The PDK used here is IHP SG13G2 with a modified .lib file: the timing, capacitance and power values were changed, while the .lef, .gds and wire RC files are unchanged. All results below are for the modified .lib, and differ from what the original PDK gives.

`src/rtl/mips_lsu_if.sv`:
```
// Load/store unit bus: execute-stage request, writeback response, data-memory port, error flag.
// Latency: none, signal bundle only.
// Backpressure: req_ready throttles requests and resp_ready holds responses.
interface mips_lsu_if;
    logic        req_valid;
    logic        req_ready;
    logic        req_is_store;
    logic [1:0]  req_size;
    logic        req_signed;
    logic [31:0] req_addr;
    logic [31:0] req_wdata;
    logic [4:0]  req_rd;

    logic        resp_valid;
    logic        resp_ready;
    logic [31:0] resp_data;
    logic [4:0]  resp_rd;

    logic        err;

    logic [31:0] mem_address;
    logic [31:0] write_data;
    logic [1:0]  byte_number;
    logic        sig_mem_read;
    logic        sig_mem_write;
    logic [31:0] read_data;

    modport slave (
        input  req_valid, req_is_store, req_size, req_signed, req_addr, req_wdata, req_rd,
        output req_ready,
        output resp_valid, resp_data, resp_rd,
        input  resp_ready,
        output err,
        output mem_address, write_data, byte_number, sig_mem_read, sig_mem_write,
        input  read_data
    );

    modport master (
        output req_valid, req_is_store, req_size, req_signed, req_addr, req_wdata, req_rd,
        input  req_ready,
        input  resp_valid, resp_data, resp_rd,
        output resp_ready,
        input  err,
        input  mem_address, write_data, byte_number, sig_mem_read, sig_mem_write,
        output read_data
    );
endinterface

```
`src/rtl/mips_lsu.sv`:
```
// MIPS load/store unit: one request at a time to a word-addressed data memory; MIPS_LSU_SIGN_EXT_EN adds signed sub-word loads.
// Latency: load response 2 cycles after the accept cycle, store occupies accept + 1 write cycle.
// Backpressure: req_ready only in IDLE; a response is held in RESP until resp_ready.
module mips_lsu #(
    parameter int MEM_WORDS = 256
) (
    input  logic       clk,
    input  logic       rst_n,
    mips_lsu_if.slave  bus
);

    typedef enum logic [1:0] {
        IDLE  = 2'd0,
        READ  = 2'd1,
        WRITE = 2'd2,
        RESP  = 2'd3
    } state_t;

    localparam logic [1:0]  SZ_HALF   = 2'b01;
    localparam logic [1:0]  SZ_BYTE   = 2'b10;
    localparam logic [1:0]  SZ_ILL    = 2'b11;
    localparam logic [31:0] MEM_LIMIT = 32'(MEM_WORDS);

    state_t      state_q, state_d;
    logic [31:0] resp_data_q, resp_data_d;
    logic [4:0]  resp_rd_q, resp_rd_d;
    logic        err_q, err_d;
    logic [31:0] mem_address_q, mem_address_d;
    logic [31:0] write_data_q, write_data_d;
    logic [1:0]  byte_number_q, byte_number_d;
    logic [31:0] load_value;
    logic        accept;
    logic        illegal;

    assign accept  = bus.req_valid && (state_q == IDLE);
    assign illegal = (bus.req_size == SZ_ILL) || (bus.req_addr >= MEM_LIMIT);

`ifdef MIPS_LSU_SIGN_EXT_EN
    logic signed_q, signed_d;

    always_comb begin
        load_value = bus.read_data;
        if (signed_q && (byte_number_q == SZ_HALF)) begin
            load_value = {{16{bus.read_data[15]}}, bus.read_data[15:0]};
        end else if (signed_q && (byte_number_q == SZ_BYTE)) begin
            load_value = {{24{bus.read_data[7]}}, bus.read_data[7:0]};
        end
    end

    always_comb begin
        signed_d = signed_q;
        if (accept && !illegal) begin
            signed_d = bus.req_signed;
        end
    end

    always_ff @(posedge clk or negedge rst_n) begin
        if (!rst_n) begin
            signed_q <= 1'b0;
        end else begin
            signed_q <= signed_d;
        end
    end
`else
    // Memory already zero-extends sub-word reads.
    assign load_value = bus.read_data;
`endif

    always_comb begin
        state_d       = state_q;
        resp_data_d   = resp_data_q;
        resp_rd_d     = resp_rd_q;
        err_d         = err_q;
        mem_address_d = mem_address_q;
        write_data_d  = write_data_q;
        byte_number_d = byte_number_q;

        unique case (state_q)
            IDLE: begin
                if (accept) begin
                    if (!bus.req_is_store) begin
                        resp_rd_d = bus.req_rd;
                    end
                    if (illegal) begin
                        // Illegal loads still answer so writeback is not left waiting.
                        err_d = 1'b1;
                        if (!bus.req_is_store) begin
                            resp_data_d = '0;
                            state_d     = RESP;
                        end
                    end else begin
                        mem_address_d = bus.req_addr;
                        byte_number_d = bus.req_size;
                        if (bus.req_is_store) begin
                            write_data_d = bus.req_wdata;
                            state_d      = WRITE;
                        end else begin
                            state_d = READ;
                        end
                    end
                end
            end
            READ: begin
                resp_data_d = load_value;
                state_d     = RESP;
            end
            WRITE: begin
                state_d = IDLE;
            end
            RESP: begin
                if (bus.resp_ready) begin
                    state_d = IDLE;
                end
            end
            default: begin
                state_d = IDLE;
            end
        endcase
    end

    always_ff @(posedge clk or negedge rst_n) begin
        if (!rst_n) begin
            state_q       <= IDLE;
            resp_data_q   <= '0;
            resp_rd_q     <= '0;
            err_q         <= 1'b0;
            mem_address_q <= '0;
            write_data_q  <= '0;
            byte_number_q <= '0;
        end else begin
            state_q       <= state_d;
            resp_data_q   <= resp_data_d;
            resp_rd_q     <= resp_rd_d;
            err_q         <= err_d;
            mem_address_q <= mem_address_d;
            write_data_q  <= write_data_d;
            byte_number_q <= byte_number_d;
        end
    end

    assign bus.req_ready     = (state_q == IDLE);
    assign bus.resp_valid    = (state_q == RESP);
    assign bus.resp_data     = resp_data_q;
    assign bus.resp_rd       = resp_rd_q;
    assign bus.err           = err_q;
    assign bus.mem_address   = mem_address_q;
    assign bus.write_data    = write_data_q;
    assign bus.byte_number   = byte_number_q;
    assign bus.sig_mem_read  = (state_q == READ);
    assign bus.sig_mem_write = (state_q == WRITE);

endmodule

```
`src/flat_wrapper.sv`:
```
// flat-port wrapper written by rule: the top's interface ports become plain ports
module mips_lsu_flat 
#(
    parameter int MEM_WORDS = 256
)
  (clk, rst_n, bus_req_valid, bus_req_is_store, bus_req_size, bus_req_signed, bus_req_addr, bus_req_wdata, bus_req_rd, bus_req_ready, bus_resp_valid, bus_resp_data, bus_resp_rd, bus_resp_ready, bus_err, bus_mem_address, bus_write_data, bus_byte_number, bus_sig_mem_read, bus_sig_mem_write, bus_read_data);
  mips_lsu_if bus_i ();
  input  logic clk;
  input  logic rst_n;
  input wire logic [$bits(bus_i.req_valid)-1:0] bus_req_valid;
  input wire logic [$bits(bus_i.req_is_store)-1:0] bus_req_is_store;
  input wire logic [$bits(bus_i.req_size)-1:0] bus_req_size;
  input wire logic [$bits(bus_i.req_signed)-1:0] bus_req_signed;
  input wire logic [$bits(bus_i.req_addr)-1:0] bus_req_addr;
  input wire logic [$bits(bus_i.req_wdata)-1:0] bus_req_wdata;
  input wire logic [$bits(bus_i.req_rd)-1:0] bus_req_rd;
  output wire logic [$bits(bus_i.req_ready)-1:0] bus_req_ready;
  output wire logic [$bits(bus_i.resp_valid)-1:0] bus_resp_valid;
  output wire logic [$bits(bus_i.resp_data)-1:0] bus_resp_data;
  output wire logic [$bits(bus_i.resp_rd)-1:0] bus_resp_rd;
  input wire logic [$bits(bus_i.resp_ready)-1:0] bus_resp_ready;
  output wire logic [$bits(bus_i.err)-1:0] bus_err;
  output wire logic [$bits(bus_i.mem_address)-1:0] bus_mem_address;
  output wire logic [$bits(bus_i.write_data)-1:0] bus_write_data;
  output wire logic [$bits(bus_i.byte_number)-1:0] bus_byte_number;
  output wire logic [$bits(bus_i.sig_mem_read)-1:0] bus_sig_mem_read;
  output wire logic [$bits(bus_i.sig_mem_write)-1:0] bus_sig_mem_write;
  input wire logic [$bits(bus_i.read_data)-1:0] bus_read_data;
  assign bus_i.req_valid = bus_req_valid;
  assign bus_i.req_is_store = bus_req_is_store;
  assign bus_i.req_size = bus_req_size;
  assign bus_i.req_signed = bus_req_signed;
  assign bus_i.req_addr = bus_req_addr;
  assign bus_i.req_wdata = bus_req_wdata;
  assign bus_i.req_rd = bus_req_rd;
  assign bus_req_ready = bus_i.req_ready;
  assign bus_resp_valid = bus_i.resp_valid;
  assign bus_resp_data = bus_i.resp_data;
  assign bus_resp_rd = bus_i.resp_rd;
  assign bus_i.resp_ready = bus_resp_ready;
  assign bus_err = bus_i.err;
  assign bus_mem_address = bus_i.mem_address;
  assign bus_write_data = bus_i.write_data;
  assign bus_byte_number = bus_i.byte_number;
  assign bus_sig_mem_read = bus_i.sig_mem_read;
  assign bus_sig_mem_write = bus_i.sig_mem_write;
  assign bus_i.read_data = bus_read_data;
  mips_lsu #(.MEM_WORDS(MEM_WORDS)) u_core (.clk(clk), .rst_n(rst_n), .bus(bus_i));
endmodule
```
`config.mk`:
```
export PLATFORM = ihp-sg13g2
export DESIGN_NAME = mips_lsu_flat
export DESIGN_NICKNAME = d
export VERILOG_FILES = /design/src/rtl/mips_lsu_if.sv /design/src/rtl/mips_lsu.sv /design/src/flat_wrapper.sv
export SDC_FILE = /design/constraint.sdc
export NUM_CORES = 1
export LEC_CHECK = 0
export BUFFER_PORTS_ARGS = -buffer_cell sg13g2_buf_4
export CELL_PAD_IN_SITES_DETAIL_PLACEMENT = 0
export CELL_PAD_IN_SITES_GLOBAL_PLACEMENT = 1
export CORE_ASPECT_RATIO = 1.4
export CORE_UTILIZATION = 38
export DETAILED_ROUTE_END_ITERATION = 7
export LIB_FILES = /design/modified/sg13g2_stdcell_typ_1p20V_25C.lib
export PLACE_DENSITY_LB_ADDON = 0.1
export RECOVER_POWER = 50
export SLEW_MARGIN = 20
export SYNTH_ARGS = -nofsm -noshare
export SYNTH_HDL_FRONTEND = slang
export SYNTH_SLANG_ARGS = --single-unit
```
`constraint.sdc`:
```
create_clock -name clk -period 1.6 [get_ports clk]
set_input_delay 0.48 -clock clk [delete_from_list [all_inputs] [get_ports clk]]
set_output_delay 0.48 -clock clk [all_outputs]
set_load 0.05 [all_outputs]
```
`ihp-sg13g2_excerpts/config.mk`:
```
# Some lines of ihp-sg13g2/config.mk
# The design's config.mk overrides what is set with ?=.
export DONT_USE_CELLS += \
sg13g2_lgcp_1 \
sg13g2_sighold \
sg13g2_slgcp_1 \
sg13g2_dfrbp_2
export IO_PLACER_V ?= Metal2
export IO_PLACER_H ?= Metal3
export MIN_ROUTING_LAYER    ?= Metal2
export MAX_ROUTING_LAYER    ?= Metal5
```
`ihp-sg13g2_excerpts/tech.lef`:
```
# Some lines of ihp-sg13g2/lef/sg13g2_tech.lef
LAYER Metal1
  TYPE ROUTING ;
  DIRECTION HORIZONTAL ;
  PITCH 0.42 ;
  WIDTH 0.16 ;
END Metal1
LAYER Metal2
  TYPE ROUTING ;
  DIRECTION VERTICAL ;
  PITCH 0.48 ;
  WIDTH 0.20 ;
END Metal2
LAYER Metal3
  TYPE ROUTING ;
  DIRECTION HORIZONTAL ;
  PITCH 0.42 ;
  WIDTH 0.20 ;
END Metal3
LAYER Metal4
  TYPE ROUTING ;
  DIRECTION VERTICAL ;
  PITCH 0.48 ;
  WIDTH 0.20 ;
END Metal4
LAYER Metal5
  TYPE ROUTING ;
  DIRECTION HORIZONTAL ;
  PITCH 0.42 ;
  WIDTH 0.20 ;
END Metal5
# Some lines of ihp-sg13g2/lef/sg13g2_stdcell.lef
SITE CoreSite
  CLASS CORE ;
  SIZE 0.48 BY 3.78 ;
END CoreSite
```
`ihp-sg13g2_excerpts/setRC.tcl`:
```
# Some lines of ihp-sg13g2/setRC.tcl
# kohm/um and pF/um, for estimates until the routed wires are extracted.
set_layer_rc -layer Metal2 -resistance 2.53519E-03 -capacitance 1.69121E-04
set_layer_rc -layer Metal3 -resistance 1.54329E-03 -capacitance 1.82832E-04
set_layer_rc -layer Metal4 -resistance 6.31424E-04 -capacitance 1.66454E-04
set_layer_rc -layer Metal5 -resistance 6.84051E-04 -capacitance 8.57431E-05
set_wire_rc -signal -resistance 2.07259E-03 -capacitance 1.73072E-04
set_wire_rc -clock -resistance 2.48603E-03 -capacitance 1.44812E-04
```
`ihp-sg13g2_excerpts/modified/cells.lib`:
```
/* modified .lib (not the original values) */
/* Excerpt of the modified library that the flow read. Cells: for some kinds of gate, the type with
   the most total area after synthesis of the first run. Some cells of the worst setup path after
   layout of the first run are included. Delay tables are given for some arcs of that path, cut to
   the rows and columns near its slews and loads. Where several tables fit an arc's edges, the
   slowest sets its delay; tables that set no delay on this path are left out. The other tables are
   samples, cut to their first index points. Other cells, attributes and tables are omitted. */
/* /design/modified/sg13g2_stdcell_typ_1p20V_25C.lib (modified) */
library (sg13g2_stdcell_typ_1p20V_25C) {
  delay_model : table_lookup;
  capacitive_load_unit (1,pf);
  leakage_power_unit : "1pW";
  time_unit : "1ns";
  voltage_unit : "1V";
  nom_voltage : 1.2;
  power_lut_template (POWER_7x7ds1) {
    variable_1 : input_transition_time;
    variable_2 : total_output_net_capacitance;
  }
  lu_table_template (TIMING_DELAY_7x7ds1) {
    variable_1 : input_net_transition;
    variable_2 : total_output_net_capacitance;
  }
  power_lut_template (passive_POWER_7x1ds1) {
    variable_1 : input_transition_time;
  }
  cell (sg13g2_a21oi_1) {
    area : 9.072;
    cell_leakage_power : 199.19;
    pin (Y) {
      direction : "output";
      function : "!((A1*A2)+B1)";
      timing () {
        related_pin : "A1";
        timing_sense : negative_unate;
        timing_type : combinational;
        cell_rise (TIMING_DELAY_7x7ds1) {
          index_1 ("0.0186, 0.0966");
          index_2 ("0.001, 0.0234");
          values ( \
            "0.03659, 0.139388", \
            "0.0566653, 0.164706" \
          );
        }
      }
    }
    pin (A1) {
      direction : "input";
      capacitance : 0.00367698;
    }
    pin (A2) {
      direction : "input";
      capacitance : 0.00372038;
    }
    pin (B1) {
      direction : "input";
      capacitance : 0.00351151;
    }
  }
  cell (sg13g2_and2_1) {
    area : 9.072;
    cell_leakage_power : 249.074;
    pin (X) {
      direction : "output";
      function : "(A*B)";
      timing () {
        related_pin : "A";
        timing_sense : positive_unate;
        timing_type : combinational;
        cell_rise (TIMING_DELAY_7x7ds1) {
          index_1 ("0.0186, 0.0966, 0.174");
          index_2 ("0.001, 0.0234");
          values ( \
            "0.0411044, 0.0837508", \
            "0.0610621, 0.104312", \
            "0.0741588, 0.117921" \
          );
        }
      }
    }
    pin (A) {
      direction : "input";
      capacitance : 0.00277139;
    }
    pin (B) {
      direction : "input";
      capacitance : 0.00276437;
    }
  }
  cell (sg13g2_buf_1) {
    area : 7.2576;
    cell_leakage_power : 199.674;
    pin (X) {
      direction : "output";
      function : "A";
    }
    pin (A) {
      direction : "input";
      capacitance : 0.00251236;
    }
  }
  cell (sg13g2_buf_4) {
    area : 14.5152;
    pin (X) {
      direction : "output";
      function : "A";
      timing () {
        related_pin : "A";
        timing_sense : positive_unate;
        timing_type : combinational;
        cell_fall (TIMING_DELAY_7x7ds1) {
          index_1 ("0.0186, 0.0966");
          index_2 ("0.001, 0.0936");
          values ( \
            "0.0393401, 0.079787", \
            "0.0629024, 0.103985" \
          );
        }
      }
    }
    pin (A) {
      direction : "input";
      capacitance : 0.00410939;
    }
  }
  cell (sg13g2_dfrbpq_1) {
    area : 48.9888;
    cell_leakage_power : 816.826;
    pin (Q) {
      direction : "output";
      function : "IQ";
      timing () {
        related_pin : "CLK";
        timing_sense : non_unate;
        timing_type : rising_edge;
        cell_rise (TIMING_DELAY_7x7ds1) {
          index_1 ("0.0186, 0.0966, 0.174");
          index_2 ("0.001, 0.0234, 0.039");
          values ( \
            "0.123486, 0.175029, 0.209249", \
            "0.153168, 0.205165, 0.239476", \
            "0.173446, 0.225348, 0.25965" \
          );
        }
      }
    }
    pin (CLK) {
      direction : "input";
      capacitance : 0.00326822;
      internal_power () {
        rise_power (passive_POWER_7x1ds1) {
          index_1 ("0.0186, 0.0966");
          values ( \
            "0.00773276, 0.00746235" \
          );
        }
      }
    }
    pin (D) {
      direction : "input";
      capacitance : 0.00167515;
    }
    pin (RESET_B) {
      direction : "input";
      capacitance : 0.00600226;
    }
    ff (IQ,IQN) {
      clear : "RESET_B'";
      clocked_on : "CLK";
      next_state : "D";
    }
  }
  cell (sg13g2_inv_1) {
    area : 5.4432;
    cell_leakage_power : 79.384;
    pin (Y) {
      direction : "output";
      function : "!(A)";
      timing () {
        related_pin : "A";
        timing_sense : negative_unate;
        timing_type : combinational;
        cell_rise (TIMING_DELAY_7x7ds1) {
          index_1 ("0.0186, 0.0966");
          index_2 ("0.001, 0.0234");
          values ( \
            "0.0160405, 0.0662196", \
            "0.0310701, 0.0993556" \
          );
        }
      }
    }
    pin (A) {
      direction : "input";
      capacitance : 0.00407178;
    }
  }
  cell (sg13g2_mux2_1) {
    area : 18.144;
    cell_leakage_power : 300.534;
    pin (X) {
      direction : "output";
      function : "(!S*A0)+(S*A1)";
      timing () {
        related_pin : "S";
        timing_sense : negative_unate;
        timing_type : combinational;
        when : "(A0 * !A1)";
        cell_rise (TIMING_DELAY_7x7ds1) {
          index_1 ("0.0186, 0.0966, 0.174, 0.3294");
          index_2 ("0.001, 0.0234, 0.039");
          values ( \
            "0.104006, 0.166324, 0.205638", \
            "0.133977, 0.196388, 0.235715", \
            "0.152616, 0.215004, 0.25426", \
            "0.179071, 0.241517, 0.280829" \
          );
        }
      }
      internal_power () {
        related_pin : "S";
        rise_power (POWER_7x7ds1) {
          index_1 ("0.0186, 0.0966");
          index_2 ("0.001, 0.0234");
          values ( \
            "0.008986, 0.0093628", \
            "0.00889558, 0.00925326" \
          );
        }
      }
    }
    pin (A0) {
      direction : "input";
      capacitance : 0.00392058;
    }
    pin (A1) {
      direction : "input";
      capacitance : 0.0040673;
    }
    pin (S) {
      direction : "input";
      capacitance : 0.00712094;
    }
  }
  cell (sg13g2_nand2_1) {
    area : 7.2576;
    cell_leakage_power : 171.428;
    pin (Y) {
      direction : "output";
      function : "!(A*B)";
      internal_power () {
        related_pin : "B";
        rise_power (POWER_7x7ds1) {
          index_1 ("0.0186, 0.0966");
          index_2 ("0.001, 0.0234");
          values ( \
            "0.00224424, 0.00241398", \
            "0.00206872, 0.00225736" \
          );
        }
      }
    }
    pin (A) {
      direction : "input";
      capacitance : 0.00386715;
    }
    pin (B) {
      direction : "input";
      capacitance : 0.00399068;
    }
  }
  cell (sg13g2_nand4_1) {
    area : 10.8864;
    pin (Y) {
      direction : "output";
      function : "!(A*B*C*D)";
      timing () {
        related_pin : "D";
        timing_sense : negative_unate;
        timing_type : combinational;
        cell_fall (TIMING_DELAY_7x7ds1) {
          index_1 ("0.0966, 0.174, 0.3294");
          index_2 ("0.001, 0.0234");
          values ( \
            "0.0761558, 0.202989", \
            "0.08855, 0.219405", \
            "0.106743, 0.24781" \
          );
        }
      }
    }
    pin (A) {
      direction : "input";
      capacitance : 0.00384718;
    }
    pin (B) {
      direction : "input";
      capacitance : 0.00403386;
    }
    pin (C) {
      direction : "input";
      capacitance : 0.00405895;
    }
    pin (D) {
      direction : "input";
      capacitance : 0.00401912;
    }
  }
  cell (sg13g2_nor4_2) {
    area : 21.7728;
    cell_leakage_power : 315.265;
    pin (Y) {
      direction : "output";
      function : "!(A+B+C+D)";
      timing () {
        related_pin : "A";
        timing_sense : negative_unate;
        timing_type : combinational;
        cell_rise (TIMING_DELAY_7x7ds1) {
          index_1 ("0.0186, 0.0966");
          index_2 ("0.001, 0.0468");
          values ( \
            "0.0678344, 0.23553", \
            "0.0833626, 0.251393" \
          );
        }
      }
    }
    pin (A) {
      direction : "input";
      capacitance : 0.00691066;
    }
    pin (B) {
      direction : "input";
      capacitance : 0.00686059;
    }
    pin (C) {
      direction : "input";
      capacitance : 0.00680647;
    }
    pin (D) {
      direction : "input";
      capacitance : 0.00664076;
    }
  }
  cell (sg13g2_o21ai_1) {
    area : 9.072;
    cell_leakage_power : 248.214;
    pin (Y) {
      direction : "output";
      function : "!((A1+A2)*B1)";
      timing () {
        related_pin : "A1";
        timing_sense : negative_unate;
        timing_type : combinational;
        cell_rise (TIMING_DELAY_7x7ds1) {
          index_1 ("0.0186, 0.0966, 0.174");
          index_2 ("0.001, 0.0234, 0.039");
          values ( \
            "0.0427786, 0.143121, 0.21183", \
            "0.0610229, 0.16386, 0.23275", \
            "0.0728858, 0.18161, 0.250751" \
          );
        }
      }
    }
    pin (A1) {
      direction : "input";
      capacitance : 0.00468645;
    }
    pin (A2) {
      direction : "input";
      capacitance : 0.00464343;
    }
    pin (B1) {
      direction : "input";
      capacitance : 0.00446139;
    }
  }
  cell (sg13g2_or4_1) {
    area : 14.5152;
    cell_leakage_power : 198.574;
    pin (X) {
      direction : "output";
      function : "(A+B+C+D)";
      timing () {
        related_pin : "B";
        timing_sense : positive_unate;
        timing_type : combinational;
        cell_fall (TIMING_DELAY_7x7ds1) {
          index_1 ("0.174, 0.3294");
          index_2 ("0.001, 0.0234");
          values ( \
            "0.173019, 0.239671", \
            "0.196374, 0.265264" \
          );
        }
      }
    }
    pin (A) {
      direction : "input";
      capacitance : 0.00279488;
    }
    pin (B) {
      direction : "input";
      capacitance : 0.00269692;
    }
    pin (C) {
      direction : "input";
      capacitance : 0.00266154;
    }
    pin (D) {
      direction : "input";
      capacitance : 0.00257287;
    }
  }
}
```
The following results are with the modified .lib, not the original.
[Word level (Yosys, flattened, before mapping)]
Index checks and enable logic that the tools add are counted.
Word-level totals
  logic and storage cells: 39
  input port bits: 109
  flip-flop bits (word level): 106
  output and inout port bits: 108
Cells by class
  reductions and logical operators: 10
  mux-type cells: 10
  bitwise logic cells: 2
  magnitude comparators: 1
  equality and inequality tests: 9
Operators with widths (number)
  32-bit two-way mux: 3
  32-bit one-hot mux with 2 select lines: 1
  32-bit by 9-bit greater-or-equal comparator with 1-bit output, second input constant: 1
  3-bit AND reduction: 4
  2-bit two-way mux: 5
  2-bit one-hot mux with 4 select lines: 1
  4-bit AND reduction: 2
  2-bit == test, second input constant: 3
  2-bit by 1-bit inequality test with 1-bit output, second input constant: 3
  3-bit inequality test, second input constant: 1
  2-bit by 1-bit == test with 1-bit output, second input constant: 1
  2-bit logical NOT: 1
  2-bit inequality test, second input constant: 1
  1-bit inverter: 2
  2-bit nonzero test: 1
  1-bit logical AND: 1
  1-bit logical OR: 1

[Logic depth before layout (Yosys ltp)]
Gate-level depths: netlist of the first run.
  depth in word-level cells: 5
  gate-level depth with buffers: 6
  depth with buffers taken out: 4

[Least setup slack after synthesis of the first run]
No wires, ideal clock.
  path type: input to register
  from: input bus_req_addr[29]
  to: register u_core.write_data_q[0] (netlist: u_core.bus.write_data[0])
  arrival time: 1207 ps
  path slack: 297 ps
  data required time: 1504 ps
  library setup time: 96 ps
  path buffers: 1
  cell stages on the path: 5
  cells stage by stage: nor4_2 -> nand4_1 -> nor4_2 -> buf_8 -> mux2_1
On the way
  word-level cells in the longest chain between the ends: 4
RTL lines
  start, declared: line flat_wrapper.sv:14  | input wire logic [$bits(bus_i.req_addr)-1:0] bus_req_addr;
  32-bit by 9-bit greater-or-equal comparator with 1-bit output: line mips_lsu.sv:36  | assign illegal = (bus.req_size == SZ_ILL) || (bus.req_addr >= MEM_LIMIT);
  1-bit logical OR: line mips_lsu.sv:36
  1-bit inverter (no source line)
  4-bit AND reduction (no source line)
  end signal, assigned: line mips_lsu.sv:136  | write_data_q <= write_data_d;
  end, declared: line mips_lsu.sv:29  | logic [31:0] write_data_q, write_data_d;
Every way passes these cells.
A chain may end at the register's enable or synchronous reset.

[Worst setup path in the final report of the first run]
  from: input bus_req_addr[29]
  to: register u_core.mem_address_q[5] (netlist: u_core.bus.mem_address[5])
On the way
  word-level cells in the longest chain between the ends: 4
RTL lines
  32-bit by 9-bit greater-or-equal comparator with 1-bit output: line mips_lsu.sv:36
  1-bit logical OR: line mips_lsu.sv:36
  1-bit inverter (no source line)
  3-bit AND reduction (no source line)
  end signal, assigned: line mips_lsu.sv:135  | mem_address_q <= mem_address_d;
  end, declared: line mips_lsu.sv:28  | logic [31:0] mem_address_q, mem_address_d;
Every way passes these cells.

[Cells and area after synthesis of the first run, for the excerpt's cell types]
Instances and area
  dfrbpq_1: number 106, area of all instances 5192.8 um^2
  mux2_1: number 45, area of all instances 816.5 um^2
  nand2_1: number 69, area of all instances 500.8 um^2
  o21ai_1: number 32, area of all instances 290.3 um^2
  and2_1: number 25, area of all instances 226.8 um^2
  buf_1: number 12, area of all instances 87.1 um^2
  nor4_2: number 4, area of all instances 87.1 um^2
  or4_1: number 3, area of all instances 43.5 um^2
  nand4_1: number 2, area of all instances 21.8 um^2
  a21oi_1: number 2, area of all instances 18.1 um^2
  buf_4: number 1, area of all instances 14.5 um^2
  inv_1: number 1, area of all instances 5.4 um^2
  types not in the excerpt (13): number 23, area of all instances 299.3 um^2
  total: number 325, area of all instances 7604.1 um^2

[Slew, load and delay along the final worst setup path of the first run]
Loads are pin plus wire capacitance. Wire resistance can move a delay away from a plain table lookup.
Launch
  path type: input to register
  arrival at the input port: 0.4800 ns
Arc by arc
  buf_4: pins A -> X, edge in and out fall -> fall, input wire delay 0.0001 ns, input transition 0.0001 ns, fanout 1, load 0.0085 pF, arc delay 0.0370 ns, output arrival 0.5171 ns
  nor4_2: pins A -> Y, edge in and out fall -> rise, input wire delay 0.0001 ns, input transition 0.0132 ns, fanout 2, load 0.0155 pF, arc delay 0.1196 ns, output arrival 0.6368 ns
  nand4_1: pins D -> Y, edge in and out rise -> fall, input wire delay 0.0003 ns, input transition 0.1112 ns, fanout 4, load 0.0230 pF, arc delay 0.2036 ns, output arrival 0.8406 ns
  or4_1: pins B -> X, edge in and out fall -> fall, input wire delay 0.0003 ns, input transition 0.1938 ns, fanout 4, load 0.0169 pF, arc delay 0.2233 ns, output arrival 1.0642 ns
  buf_1: pins A -> X, edge in and out fall -> fall, input wire delay 0.0003 ns, input transition 0.0676 ns, fanout 8, load 0.0611 pF, arc delay 0.1338 ns, output arrival 1.1982 ns
  mux2_1: pins S -> X, edge in and out fall -> rise, input wire delay 0.0011 ns, input transition 0.1215 ns, fanout 1, load 0.0071 pF, arc delay 0.1570 ns, output arrival 1.3563 ns
At the end point
  arrival time: 1.3564 ns
  data required time: 1.6859 ns
  path slack: 0.3295 ns

The following results are with the modified .lib, not the original.
==> results of run 1 <==
-- report_power, final --
group          switching [mW]  total, mW  internal, mW
combinational            1.29       2.06         0.769
clock                   0.824       2.86          2.04
sequential              0.174       3.10          2.93
-- final timing paths --
path / slack, ns / end / start
max: 0.33 / u_core.bus.mem_address[5] / bus_req_addr[29]
min reg2reg: 0.20 / u_core.bus.mem_address[8] / u_core.bus.mem_address[8]
min in group asynchronous: 0.64 / u_core.bus.resp_data[10] / rst_n
min: 0.20 / u_core.bus.mem_address[8] / u_core.bus.mem_address[8]
max reg2reg: 0.62 / u_core.bus.mem_address[5] / u_core.state_q[1]
max in group asynchronous: 0.73 / u_core.bus.write_data[23] / rst_n
-- layout by cell type, fill, tap and decap left out --
| master | Yosys | routed |
|---|---|---|
| buf_4 | 1 | 160 |
| mux2_2 | 2 | 2 |
| a21oi_1 | 2 | 2 |
| nand2b_1 | 3 | 3 |
| nor3_1 | 1 | 1 |
| or4_2 | 2 | 2 |
| and2_1 | 25 | 25 |
| dfrbpq_1 | 106 | 106 |
| o21ai_1 | 32 | 32 |
| nand4_1 | 2 | 2 |
| or2_1 | 2 | 2 |
| nand2_1 | 69 | 69 |
| buf_8 | 3 | 1 |
| a21o_1 | 1 | 1 |
| buf_2 | 1 | 12 |
| nor4_2 | 4 | 4 |
| and4_1 | 1 | 1 |
| buf_1 | 12 | 89 |
| or4_1 | 3 | 3 |
| dlygate4sd2_1 | 0 | 2 |
| buf_16 | 0 | 16 |
| nand3b_1 | 1 | 1 |
| mux2_1 | 45 | 45 |
| nor2b_1 | 3 | 3 |
| inv_1 | 1 | 1 |
| nor2_1 | 2 | 2 |
| a22oi_1 | 1 | 1 |
-- logic make-up (layout without fill, tap and decap cells) --
kind of cell | after synthesis | after routing | synth area share, %
flip-flops | 106 | 106 | 68.3
buffers and inverters | 18 | 281 | 2.46
AO/OA/AOI/OAI | 36 | 36 | 4.37
multiplexers | 47 | 47 | 11.3
AND/OR/NAND/NOR | 118 | 118 | 13.6
-- registers in the layout (all words and copies together), names as in the netlist --
| signal | flops |
|---|---|
| u_core.bus.resp_data | 32 |
| u_core.bus.mem_address | 32 |
| u_core.bus.write_data | 32 |
| u_core.bus.err | 1 |
| u_core.state_q | 2 |
| u_core.bus.byte_number | 2 |
| u_core.bus.resp_rd | 5 |
-- layer usage --
| layer | global-route usage [%] | wire, um |
|---|---|---|
| Metal4 | 0 | 64 |
| Metal3 | 12.9 | 8460 |
| Metal5 | 0 | 0 |
| Metal2 | 19.1 | 9460 |
-- Yosys cell counts (all sizes together) --
master | count | share of area [%]
nor2b | 3 | 0.36
a21o | 1 | 0.17
buf | 17 | 2.4
and4 | 1 | 0.19
nor4 | 4 | 1.1
or2 | 2 | 0.24
nand4 | 2 | 0.29
a21oi | 2 | 0.24
inv | 1 | 0.072
nand2b | 3 | 0.36
nand2 | 69 | 6.6
dfrbpq | 106 | 68
a22oi | 1 | 0.14
nand3b | 1 | 0.17
or4 | 5 | 1.0
o21ai | 32 | 3.8
and2 | 25 | 3.0
nor3 | 1 | 0.12
nor2 | 2 | 0.19
mux2 | 47 | 11
-- final cells by class --
cell class	instances	area (sq um)
clock buffer	23	804
fill	992	8070
inverter	1	5.44
multi-input combinational	201	2220
sequential	106	5190
timing repair buffer	257	3050
-- through the flow --
stage / instances / util (%)
2_1_floorplan: 325 / -
3_3_place_gp: 565 / 56.1
3_5_place_dp: 565 / 56.1
4_1_cts: 588 / 60.3
5_1_grt: 588 / 58.3
6_report: 588 / 58.3
-- worst max-delay path, cell delays in order --
cell and delay, ns:
buf_4 0.04, nor4_2 0.12, nand4_1 0.20, or4_1 0.22, buf_1 0.13, mux2_1 0.16
==> run_results.csv, run 1 <==
group,metric,value,unit
run_status,status,"finished with violations",
run_status,violations,"max-fanout violations",
timing,slew_headroom,86.9,%
global_routing,grt_max_degree,17,
timing,setup_viol,0,
setup_path,worstPathArrival,1.36,ns
clock_network,numCtsBuffers,17,
cells_and_area,design_area,11300,sq um
clock_network,clockBufferDepth,2,
job,maxCapViolations,0,
timing,hold_violations,0,
global_routing,grt_pass1_wl,26800,um
timing,period_minus_slack,1.27,ns
pwr,power.density,712,nW/um^2
floorplanning,n_tap_cell,0,
synth,syn_avg_cell_area,23.4,sq um
floorplanning,fp.coreArea,19300,sq um
timing,rsz0062_at_grt,"no",
floorplanning,die_h,202,um
place,pre_cts_slack,0.140,ns
timing,fin_hold_ws,0.196,ns
setup_path,crit_path_max_fanout,8,
synth,yosysWarnings,1,
synth,seq_area_frac_synth,68.3,%
clock_network,clock-sinks,106,
floorplanning,pin_count,217,
route,dr.pass1.iters,4,
timing,setup_ws,0.329,ns
cells_and_area,nets,693,
place,post_dp_cell_area,10900,sq um
setup_path,path_class,"in2reg",
setup_path,cp-end-kind,"register",
global_routing,grt_overflow,0,
place,dp_hpwl,15100,um
hold_path,hold_path_class,"reg2reg",
synth,yosysUniqueCellTypes,25,
clock_network,post_cts.repair.setup_buffers,0,
timing,final.period_utilization,79.4,%
setup_path,reg2regPathDepth,5,
pwr,ir_drop,34.8,mV
timing,max_freq,787,MHz
synth,postSynthNetCount,434,
synth,ys_ff_latch,106,
clock_network,ctsHoldBuffers,0,
timing,fin_skew,0.00429,ns
pwr,finalPower,8.03,mW
global_routing,grt.total_usage,7.87,%
pwr,leakage,1200,nW
floorplanning,fp.dieW,155,um
floorplanning,die_area,31300,sq um
floorplanning,initial_core_util,39.3,%
clock_network,post_cts_resize_count,0,
global_routing,antenna_found_initial,0,
timing,report.final.slew_viol_count,0,
timing,fin_setup_tns,0,ns
clock_network,cts_root_buffer,"buf_8",
floorplanning,rows,43,
hold_path,hold-path-cell-count,1,
synth,syn_inst,325,
place,gp_congestion,0.587,
global_routing,grt_pass1_vias,3574,
synth,synth_area,7600,sq um
route,num_vias,3112,
cells_and_area,n_antenna_cell,0,
clock_network,cts_tree,"built",
clock_network,clkTransAtPathRegs,0.02,ns
route,drt-wirelength-per-cell,30.6,um
clock_network,cts_max_level,4,
cells_and_area,syn2layout_area_growth,48.3,%
setup_path,critPathLaunchType,"primary input",
clock_network,clk-insertion-delay-late,0.18,ns
timing,drv_fanout,1,
route,drt-initial-drc-count,93,
route,routed_wl,18000,um
setup_path,cp_data_required_time,1.69,ns
route,ant_nets,0,
place,io_buffers,215,
route,avgViaCountPerCell,5.29,
timing,worstMarginPinSlew,0.328,ns
cells_and_area,layout-drive-gt1-share,33.5,%
route,drc_errors,0,
No activity file was read; power rests on OpenSTA's default activity.
==> run 2, diff against run 1 <==
- CORE_UTILIZATION: 38 -> 34
- clock period: 1.6 -> 1.1 ns (I/O delays scaled with it)
The following results are with the modified .lib, not the original.
==> run 2 against run 1 <==
Effect of this change:
- the flow still finishes with violations (max-fanout violations)
- first-iteration DRC count grew 42%
- cell count grew 4.8%
- critical endpoint is now bus_sig_mem_read
- non-clock buffer count grew 28
- highest routed layer unchanged
- critical path type is now reg2out
==> run_results.csv, run 2 (synthesis results as in run 1) <==
group,metric,value,unit
cells_and_area,final_common_cell,"buf_4",
route,avgViaCountPerCell,5.22,
place,dp_hpwl,15800,um
cells_and_area,syn2layout_area_growth,53.6,%
cells_and_area,fin_cells,616,
cells_and_area,seq_area,5190,sq um
pwr,power.density,1020,nW/um^2
route,drt-initial-drc-count,132,
global_routing,grt_pass1_vias,3681,
global_routing,grt_max_degree,17,
hold_path,worst_hold_path.endpoint,"u_core.bus.mem_address[21]",
cells_and_area,final_cell_mix,"buf_4 (168), buf_1 (107), dfrbpq_1 (106)",
clock_network,ctsHoldBuffers,0,
floorplanning,initial_core_util,34.8,%
route,num_vias,3213,
setup_path,worstReg2RegEnd,"u_core.bus.write_data[10]",
cells_and_area,n_antenna_cell,0,
job,maxCapViolations,0,
clock_network,cts_max_level,4,
cells_and_area,nFillCells,1196,
timing,period_minus_slack,0.994,ns
hold_path,hold_start,"u_core.bus.mem_address[21]",
floorplanning,rows,46,
timing,hold_violations,0,
clock_network,clockBufferDepth,2,
cells_and_area,design_area,11700,sq um
run_status,violations,"max-fanout violations",
setup_path,worstPathArrival,0.66,ns
setup_path,r2r_slack,0.22,ns
pwr,leakage,1480,nW
route,ant_nets,0,
timing,rsz0062_at_grt,"no",
setup_path,path_class,"reg2out",
global_routing,grt_pass1_wl,28000,um
timing,final.period_utilization,90.4,%
clock_network,cts_root_buffer,"buf_8",
cells_and_area,nets,721,
setup_path,cp_data_required_time,0.77,ns
timing,max_freq,1010,MHz
clock_network,numCtsBuffers,17,
floorplanning,n_tap_cell,0,
pwr,finalPower,11.9,mW
floorplanning,fp.coreArea,21900,sq um
cells_and_area,layout-drive-gt1-share,34.1,%
clock_network,clkTransAtPathRegs,0.02,ns
hold_path,hold_path_class,"reg2reg",
global_routing,grt_overflow,0,
timing,report.final.slew_viol_count,0,
clock_network,post_cts_resize_count,0,
floorplanning,fp.dieW,161,um
clock_network,cts_tree,"built",
clock_network,clk-insertion-delay-late,0.18,ns
route,routed_wl,18800,um
floorplanning,die_area,34200,sq um
route,drc_errors,0,
setup_path,cp-end-kind,"output pin",
run_status,status,"finished with violations",
setup_path,critPathLaunchType,"register",
timing,setup_viol,0,
place,post_dp_cell_area,11300,sq um
cells_and_area,utilization,53.4,%
hold_path,hold-path-cell-count,1,
setup_path,rr_startpoint,"u_core.state_q[1]",
route,wl_metal2,9710,um
route,drt-wirelength-per-cell,30.5,um
floorplanning,die_h,212,um
timing,slew_headroom,93.3,%
setup_path,reg2regPathDepth,6,
route,dr.pass1.iters,4,
global_routing,antenna_found_initial,0,
floorplanning,pin_count,217,
route,dr_wl_metal3,9030,um
clock_network,post_cts.repair.setup_buffers,0,
timing,drv_fanout,1,
place,gp_congestion,0.612,
place,io_buffers,215,
timing,worstMarginPinSlew,0.169,ns
clock_network,clock-sinks,106,
place,placedCellCount,593,
global_routing,grt.total_usage,7.55,%
setup_path,crit_path_max_fanout,8,
pwr,ir_drop,23.0,mV
cells_and_area,multi_input_area,2220,sq um
route,wl_metal4,35,um
timing,fin_skew,0.00313,ns
run 2: cell count changes in the layout (fill, tap and decap cells not counted), sizes merged:
| cell | previous run | this run |
|---|---|---|
| dlygate4sd2 | 2 | 0 |
| buf | 278 | 308 |
run 2: per-layer routing:
layer / up-vias / GRT usage, % / share of wire, %
Metal5: - / 0 / 0
Metal1: 1767 / - / -
Metal4: 0 / 0 / 0.19
Metal3: 10 / 12.5 / 48
Metal2: 1436 / 18.4 / 52
run 2: worst max-delay path, stage by stage (launching register included):
cell,delay [ns]
dfrbpq_1,0.21
nand2b_1,0.08
inv_2,0.09
buf_4,0.10
run 2: metrics by stage:
| stage | worst slack [ns] | setup TNS (ns) | hold slack (ns) |
|---|---|---|---|
| finish | 0.106 | 0 | 0.196 |
| global route | 0.0202 | 0 | 0.201 |
| CTS | 0.00365 | 0 | 0.203 |
| detailed placement | -0.0693 | -2.22 | 0.198 |
| global placement | -0.0576 | -1.75 | 0.199 |
| floorplan | -0.0529 | -1.63 | 0.282 |
run 2: final cells by class:
cell class                      count  area share, %
Timing Repair Buffer              285           29.5
Inverter                            1         0.0621
Clock buffer                       23           6.88
Multi-Input combinational cell    201           19.0
Sequential cell                   106           44.5
run 2: where the power goes:
part	switching, mW	internal [mW]	total, mW
clock	1.23	2.97	4.20
sequential	0.253	4.26	4.51
combinational	1.94	1.29	3.24
run 2: worst max path at each step:
stage / startpoint / slack, ns / end
6_report: u_core.state_q[0] / 0.11 / bus_sig_mem_read
5_1_grt: u_core.state_q[0] / 0.02 / bus_sig_mem_read
4_1_cts: u_core.state_q[0] / 0.004 / bus_sig_mem_read
3_5_place_dp: bus_req_addr[26] / -0.07 / u_core.bus.write_data[7]
3_3_place_gp: bus_req_addr[26] / -0.06 / u_core.bus.write_data[10]
2_1_floorplan: bus_req_addr[26] / -0.05 / u_core.bus.write_data[0]
==> run 3, diff against run 2 <==
--- a/constraint.sdc
+++ b/constraint.sdc
@@ -3,2 +3,2 @@
 set_output_delay 0.33 -clock clk [all_outputs]
-set_load 0.05 [all_outputs]
+set_load 0.005 [all_outputs]
The following results are with the modified .lib, not the original.
==> run 3 against run 2 <==
Effect of this change:
- the flow still finishes with violations (max-fanout violations)
- clock skew is 0.0099 ns higher
- core utilization is 1.3 points higher
- die area stayed put
- critical endpoint is now u_core.bus.write_data[12]
- largest power group unchanged
==> run_results.csv, run 3 (synthesis results as in run 1) <==
group,metric,value,unit
run_status,status,"finished with violations",
run_status,violations,"max-fanout violations",
pwr,ir_drop,75.2,mV
global_routing,grt_max_degree,17,
route,drc_errors,0,
cells_and_area,nFillCells,1139,
clock_network,ctsHoldBuffers,0,
cells_and_area,multi_input_area,2220,sq um
clock_network,cts_max_level,4,
clock_network,clockBufferDepth,2,
cells_and_area,layout-drive-gt1-share,35.0,%
timing,max_freq,1040,MHz
place,gp_congestion,0.597,
cells_and_area,n_antenna_cell,0,
place,dp_hpwl,15500,um
setup_path,crit_path_max_fanout,8,
global_routing,antenna_found_initial,0,
clock_network,clk-insertion-delay-late,0.19,ns
timing,final.period_utilization,87.7,%
pwr,power.density,911,nW/um^2
hold_path,hold_path_class,"reg2reg",
route,drt-initial-drc-count,115,
setup_path,worstReg2RegEnd,"u_core.bus.write_data[12]",
clock_network,clock-sinks,106,
setup_path,cp-end-kind,"register",
cells_and_area,syn2layout_area_growth,57.4,%
setup_path,r2r_slack,0.21,ns
floorplanning,die_h,212,um
route,drt-wirelength-per-cell,30.4,um
timing,worstMarginPinSlew,0.165,ns
setup_path,worstPathArrival,1.05,ns
cells_and_area,final_cell_mix,"buf_4 (168), dfrbpq_1 (106), nand2_1 (69)",
timing,setup_viol,0,
setup_path,reg2regPathDepth,6,
setup_path,rr_startpoint,"u_core.state_q[1]",
floorplanning,initial_core_util,34.8,%
clock_network,clkTransAtPathRegs,0.02,ns
place,post_dp_cell_area,11200,sq um
timing,fin_hold_ws,0.197,ns
route,num_vias,3147,
cells_and_area,seq_area,5190,sq um
global_routing,grt_overflow,0,
timing,fin_skew,0.0131,ns
cells_and_area,fin_cells,608,
route,routed_wl,18500,um
clock_network,cts_tree,"built",
route,dr.pass1.iters,4,
setup_path,endpoint,"u_core.bus.write_data[12]",
timing,period_minus_slack,0.965,ns
clock_network,cts_root_buffer,"buf_8",
floorplanning,pin_count,217,
timing,drv_fanout,1,
timing,slew_headroom,93.4,%
timing,report.final.slew_viol_count,0,
timing,hold_violations,0,
floorplanning,rows,46,
job,maxCapViolations,0,
setup_path,critPathLaunchType,"primary input",
pwr,leakage,1460,nW
floorplanning,n_tap_cell,0,
setup_path,critPathLaunch,"bus_req_addr[26]",
place,placedCellCount,585,
route,ant_nets,0,
place,io_buffers,215,
floorplanning,fp.dieW,161,um
global_routing,grt_pass1_wl,27200,um
timing,fin_setup_tns,0,ns
floorplanning,die_area,34200,sq um
hold_path,hold_start,"u_core.bus.mem_address[8]",
cells_and_area,final_common_cell,"buf_4",
setup_path,path_class,"in2reg",
timing,rsz0062_at_grt,"no",
clock_network,numCtsBuffers,17,
route,avgViaCountPerCell,5.18,
floorplanning,fp.coreArea,21900,sq um
global_routing,grt.total_usage,7.33,%
setup_path,cp_data_required_time,1.19,ns
cells_and_area,nets,713,
cells_and_area,design_area,12000,sq um
global_routing,grt_pass1_vias,3651,
clock_network,post_cts.repair.setup_buffers,0,
run 3: changes by cell type in the layout (fill, tap and decap cells not counted):
cell,before,now
dlygate4sd2_1,0,52
buf_2,9,13
buf_16,18,17
buf_1,107,44
run 3: where the power goes:
group | internal (mW) | switching, mW
clock network | 2.97 | 1.21
logic | 1.30 | 0.942
registers | 4.25 | 0.218
run 3: layout make-up:
type	instances	area share, %
Sequential cell	106	43.4
Clock buffer	23	6.72
Timing Repair Buffer	277	31.2
Multi-Input combinational cell	201	18.6
Inverter	1	0.0606
run 3: metrics by stage:
stage / util [%] / worst slack (ns) / total power, mW
floorplan: - / -0.0521 / 5.27
global placement: 51.2 / -0.0523 / 6.92
detailed placement: 51.2 / -0.0746 / 6.95
CTS: 54.9 / 0.0637 / 11.2
global route: 54.7 / 0.0173 / 11.4
finish: 54.7 / 0.135 / 10.9
run 3: worst min-delay path by stage:
| stage | endpoint | slack, ns | cells past startpoint |
|---|---|---|---|
| after CTS | u_core.bus.mem_address[29] | 0.20 | 1 |
| final | u_core.bus.mem_address[8] | 0.20 | 1 |
| after global routing | u_core.bus.mem_address[26] | 0.21 | 1 |
| after detailed placement | u_core.bus.mem_address[28] | 0.20 | 1 |
| after global placement | u_core.bus.mem_address[27] | 0.20 | 1 |
| after floorplan | u_core.bus.mem_address[10] | 0.19 | 1 |
run 3: layer usage:
metal	global-route usage, %	wire, um	vias to the layer above
Metal2	17.2	9360	1395
Metal4	0	33	0
Metal1	-	-	1746
Metal5	0	0	-
Metal3	12.6	9060	6
run 3: repair_timing:
action / CTS / global route
endpoints found under the hold margin: 0 / 0
endpoints found under the setup margin: 0 / 1
gates resized for setup: 0 / 1
run 3: worst max-delay path, cell delays in order:
cell and delay, ns:
buf_4 0.04, or4_1 0.17, or2_1 0.11, nor4_2 0.13
buf_8 0.08, buf_8 0.06, mux2_1 0.14
